File: src/rtl/serial_word_deserializer.sv
// Serial-to-parallel packer: collects WIDTH accepted bits into a word and
// presents it through a one-word valid/ready output register.
module serial_word_deserializer #(
    parameter int WIDTH     = 8,
    parameter bit MSB_FIRST = 1'b1,
    parameter int CNT_W     = 8
) (
    input  logic             clk,
    input  logic             rst,
    input  logic             din,
    input  logic             din_valid,
    output logic             din_ready,
    input  logic             clear,
    output logic [WIDTH-1:0] dout,
    output logic             dout_valid,
    input  logic             dout_ready,
    output logic [CNT_W-1:0] word_count
);

    localparam int BC_W = $clog2(WIDTH + 1);
    localparam logic [BC_W-1:0] BC_ZERO = BC_W'(0);
    localparam logic [BC_W-1:0] BC_ONE  = BC_W'(1);
    localparam logic [BC_W-1:0] BC_LAST = BC_W'(WIDTH - 1);
    localparam logic [BC_W-1:0] BC_FULL = BC_W'(WIDTH);

    typedef enum logic [0:0] {
        ST_FILL = 1'b0,
        ST_FULL = 1'b1
    } state_t;

    state_t            state_r, state_nxt_s;
    logic [BC_W-1:0]   bit_cnt_r, bit_cnt_nxt_s;
    logic [WIDTH-1:0]  shift_r, shift_nxt_s, shifted_s;
    logic [WIDTH-1:0]  dout_r, dout_nxt_s;
    logic              dout_valid_r, dout_valid_nxt_s;
    logic [CNT_W-1:0]  word_count_r, word_count_nxt_s;
    logic              free_s, accept_s, deliver_s;

    assign din_ready  = (state_r == ST_FILL);
    assign dout       = dout_r;
    assign dout_valid = dout_valid_r;
    assign word_count = word_count_r;

    // Handshake qualifiers; a same-cycle drain frees the output register.
    always_comb begin
        free_s    = !dout_valid_r || dout_ready;
        accept_s  = din_valid && din_ready;
        deliver_s = dout_valid_r && dout_ready;
    end

    // Shifter image with the incoming bit inserted at the configured end.
    always_comb begin
        if (MSB_FIRST) begin
            shifted_s = {shift_r[WIDTH-2:0], din};
        end else begin
            shifted_s = {din, shift_r[WIDTH-1:1]};
        end
    end

    // Next-state and datapath update; clear outranks everything but reset.
    always_comb begin
        state_nxt_s      = state_r;
        bit_cnt_nxt_s    = bit_cnt_r;
        shift_nxt_s      = shift_r;
        dout_nxt_s       = dout_r;
        dout_valid_nxt_s = dout_valid_r;
        word_count_nxt_s = word_count_r;
        if (clear) begin
            state_nxt_s      = ST_FILL;
            bit_cnt_nxt_s    = BC_ZERO;
            dout_valid_nxt_s = 1'b0;
        end else begin
            if (deliver_s) begin
                word_count_nxt_s = word_count_r + CNT_W'(1);
                dout_valid_nxt_s = 1'b0;
            end else begin
                word_count_nxt_s = word_count_r;
            end
            case (state_r)
                ST_FILL: begin
                    if (accept_s) begin
                        shift_nxt_s = shifted_s;
                        if (bit_cnt_r == BC_LAST) begin
                            if (free_s) begin
                                dout_nxt_s       = shifted_s;
                                dout_valid_nxt_s = 1'b1;
                                bit_cnt_nxt_s    = BC_ZERO;
                            end else begin
                                bit_cnt_nxt_s = BC_FULL;
                                state_nxt_s   = ST_FULL;
                            end
                        end else begin
                            bit_cnt_nxt_s = bit_cnt_r + BC_ONE;
                        end
                    end else begin
                        shift_nxt_s = shift_r;
                    end
                end
                ST_FULL: begin
                    // Completed word parked in the shifter until the output frees.
                    if (free_s) begin
                        dout_nxt_s       = shift_r;
                        dout_valid_nxt_s = 1'b1;
                        bit_cnt_nxt_s    = BC_ZERO;
                        state_nxt_s      = ST_FILL;
                    end else begin
                        state_nxt_s = ST_FULL;
                    end
                end
                default: begin
                    state_nxt_s   = ST_FILL;
                    bit_cnt_nxt_s = BC_ZERO;
                end
            endcase
        end
    end

    // State and output registers.
    always_ff @(posedge clk or negedge rst) begin
        if (!rst) begin
            state_r      <= ST_FILL;
            bit_cnt_r    <= BC_ZERO;
            shift_r      <= {WIDTH{1'b0}};
            dout_r       <= {WIDTH{1'b0}};
            dout_valid_r <= 1'b0;
            word_count_r <= {CNT_W{1'b0}};
        end else begin
            state_r      <= state_nxt_s;
            bit_cnt_r    <= bit_cnt_nxt_s;
            shift_r      <= shift_nxt_s;
            dout_r       <= dout_nxt_s;
            dout_valid_r <= dout_valid_nxt_s;
            word_count_r <= word_count_nxt_s;
        end
    end

endmodule

File: config.mk
export PLATFORM = asap7
export DESIGN_NAME = serial_word_deserializer
export DESIGN_NICKNAME = d
export VERILOG_FILES = /design/src/rtl/serial_word_deserializer.sv
export SDC_FILE = /design/constraint.sdc
export NUM_CORES = 1
export LEC_CHECK = 0
export BUFFER_PORTS_ARGS = -buffer_cell BUFx2_ASAP7_75t_R
export CORE_ASPECT_RATIO = 1.2
export CORE_MARGIN = 1
export CORE_UTILIZATION = 50
export CORNER = BC
export CTS_CLUSTER_DIAMETER = 20
export CTS_CLUSTER_SIZE = 24
export DETAILED_ROUTE_END_ITERATION = 12
export GPL_TIMING_DRIVEN = 1
export MAX_ROUTING_LAYER = M5
export PLACE_DENSITY = 0.79
export SLEW_MARGIN = 20
export SYNTH_ARGS = -nofsm -noshare
export SYNTH_HDL_FRONTEND = slang
export SYNTH_SLANG_ARGS = --single-unit
File: constraint.sdc
# times in ps, capacitances in fF
create_clock -name clk -period 200 [get_ports clk]
set_input_delay 50 -clock clk [delete_from_list [all_inputs] [get_ports clk]]
set_output_delay 50 -clock clk [all_outputs]
set_load 1 [all_outputs]
==> impl_results.md <==
- Number of global-route vias before repair: 1334
- Actual slew at the worst max-slew pin: 99.40 ps
- Simple-gate share of the synthesized area: 13.41%
- Final net count: 199
- Root Driver: BUFx2
- Sum Neg Setup Slack: 0 ps
- # setup viols final: 0
- Post-CTS Setup Inserts: 0
- FF-to-FF Start: word_count[1]$_DFFE_PN0P_
- Routability Congestion: 0.5212
- CP required: 150 ps
- Seq/Total Area, Yosys: 52.56%
- Via Count: 1389
- Setup crit start kind: flop
- Area share of fa/ha/maj cells after synthesis: 0%
- Total Wirelength: 350 um
- Syn Inst Count: 135
- CP Class: reg2out
- Clock power frac: 38.9%
- Internal power: 328.2 uW
- Tcrit/Tclk final: 88.94%
- Slew HR: 68.94%
- Hold Buf Count CTS: 0
- H-tree depth: 2
- Crit path launch: dout_valid$_DFF_PN0_
- Total congestion overflow: 0
- Sw Share: 30.49%
- Reg2Reg Depth: 4
- Fillers: 211
- Die ar.: 73.69 um2
- CP max FO: 7
- HPWL after DPL: 268.9 um
- Final core occ: 64.58%
- I/O pin count: 24
- Residual DRC: 0
- Row cnt: 26
- CTS clk-pin slew, worst paths: 22 ps
- Worst path cell trace: INVx2 -> BUFx2
- Final Skew: 3.098 ps
- Vias per cell: 5.646
- RSZ-0062 raised after global routing: no
- Slowest CP cell: DFFASRHQNx1
- Core Region: 41.70 um2
- DR iter-0 viols: 7
- Max incr delay on CP: 61 ps
- Combinational Power Share: 14.5%
- Final min period: 177.9 ps
- WP depth: 2
- Die W: 8.005 um
- Die Span Y: 9.206 um
- Largest area contributor in the netlist: DFFASRHQNx1
- Sequential share of power: 46.6%
- Synth Warn #: 1
- Critical path endpoint: dout_valid
- Worst path arrival time: 128 ps
- First-pass DRT Iterations: 3
- Post-CTS Resized: 0
- Delay-heaviest family, CP: flip-flops
- TritonCTS clock tree: built
- Synth top area cells: DFFASRHQNx1 (53%), OAI22x1 (6.1%), AO22x1 (4.9%), INVx1 (4.9%), XNOR2x2 (4.4%)
- Worst-Skew Late Latency: 36 ps
- Max Cap Violations: 0
- Post-synthesis xor/xnor area fraction: 5.256%
- Total CTS buffers: 5
- Wirelength per Cell: 1.423 um
- R2R Path End: word_count[7]$_DFFE_PN0P_
- Final hold vios: 0
- Crit end category: output pin
- M3 Wirelength: 180 um
- Avg Cell Area, Syn: 0.1603 um2
- Largest family of logic cells by synthesized area: compound AO/OA/AOI/OAI gates
- Share of cells above drive strength 1: 28.87%
- Post-synthesis cell area: 21.64 um2
- Worst-case clock buffer depth: 2
- Synth-to-layout area growth: 24.46%
- Routed wl M4: 16 um
- GRT Total Usage: 8.094%
- Pwr Density: 17530 mW/mm2
- Largest net degree at the start of global routing: 31
- Compound-Gate Fraction of Synth Area: 21.50%
- Leakage: 0.01215 uW
- Status: complete, no violations
- ANT cells: 0
- Post-route ant nets: 0
- Initial Util: 51.89%
- Wire length on M2: 133 um
- Flop-to-flop setup slack: 22 ps
- NetSw: 143.9 uW
- Yosys reg bits: 30
- I/O Buffers: 23
- CTS Sinks: 30
- Buf/Inv on CP: 2
- DR top layer: M5
- Fmax: 5.622 GHz
- Fin. max-slew vios: 0
- Max IR drop VDD: 4883 uV
- Global-route wire length before repair: 594 um
- Post-synth top area share: 52.56%
- Post-synth cell types: 26
- Worst Hold Class: in2async
==> worst min path at each step <==
stage	start	to	slack, ps	cells after the start
floorplan	rst	bit_cnt_r[0]$_DFFE_PN0P_	33	0
global placement	bit_cnt_r[2]$_DFFE_PN0P_	bit_cnt_r[2]$_DFFE_PN0P_	39	1
detailed placement	bit_cnt_r[2]$_DFFE_PN0P_	bit_cnt_r[2]$_DFFE_PN0P_	39	1
CTS	rst	dout[6]$_DFFE_PN0P_	27	1
global route	din	shift_r[0]$_DFFE_PN0P_	24	2
finish	rst	word_count[7]$_DFFE_PN0P_	24	1
==> state kept, by name, summed over array words and instances, names as in the netlist <==
| signal | cells |
|---|---|
| bit_cnt_r | 4 |
| dout | 8 |
| dout_valid | 1 |
| shift_r | 8 |
| state_r | 1 |
| word_count | 8 |
==> synth_stat cells <==
master / n
DFFASRHQNx1: 30
INVx1: 24
OAI22x1: 9
AND2x2: 8
AO22x1: 8
AOI21x1: 8
OR4x1: 6
XNOR2x2: 6
NAND2x1: 4
OA21x2: 4
OR3x1: 4
AND3x1: 3
BUFx2: 3
NOR2x1: 3
OAI21x1: 3
AO21x1: 2
AOI221x1: 1
BUFx3: 1
BUFx4f: 1
INVx2: 1
NAND3x1: 1
OA31x2: 1
OR2x2: 1
OR5x1: 1
TIEHIx1: 1
XNOR2x1: 1
==> placed cells by master (no fill, tap or decap), types with 4 or more instances in the layout <==
master       count
INVx1           24
BUFx3            4
AO22x1           8
OR4x1            6
OA21x2           4
AND2x2           8
NAND2x1          4
BUFx2           28
OR3x1            4
XNOR2x2          6
OAI22x1          9
AOI21x1          8
TIEHIx1         30
DFFASRHQNx1     30
==> per-stage QoR <==
step	area [um2]	instances	power [uW]	worst slack (ps)	hold slack, ps
global route	26.93	246	487.8	16.02	24.28
detailed placement	26.03	238	294.0	20.46	39.38
floorplan	22.91	164	270.4	31.38	33.10
finish	26.93	246	472.1	22.11	24.10
CTS	26.93	246	475.2	21.79	26.90
global placement	26.03	238	291.9	22.39	39.14
==> power groups by stage <==
| stage | combinational (uW) | clock, uW | sequential [uW] |
|---|---|---|---|
| after global placement | 67.4 | 0 | 225 |
| after CTS | 68.8 | 186 | 220 |
| after detailed placement | 68.5 | 0 | 225 |
| after global routing | 72.6 | 193 | 222 |
| after floorplan | 47.5 | 0 | 223 |
| final | 68.4 | 184 | 220 |
==> routing by layer <==
metal / vias to the layer above / global-route usage (%)
M1: 537 / -
M2: 780 / 13.37
M3: 52 / 12.51
M4: 20 / 1.816
M5: 0 / 2.754
M6: 0 / -
M7: - / -
==> logic make-up after synthesis <==
family                    Yosys count
AOI/OAI and AO/OA                  36
other                               1
xor gates and xnor gates            7
DFF                                30
and+or+nand+nor                    31
buffers and inverters              30
==> layout make-up <==
| class | count | area, um2 | share of cell area, % |
|---|---|---|---|
| sequential | 30 | 11.37 | 42.23 |
| multi-input combinational | 74 | 8.690 | 32.27 |
| timing repair buffer | 27 | 2.027 | 7.526 |
| tap | 52 | 1.516 | 5.631 |
| tie | 30 | 1.312 | 4.873 |
| inverter | 25 | 1.108 | 4.115 |
| clock buffer | 7 | 0.8311 | 3.086 |
| clock inverter | 1 | 0.07290 | 0.2707 |
(Power assumes the default switching activity.)
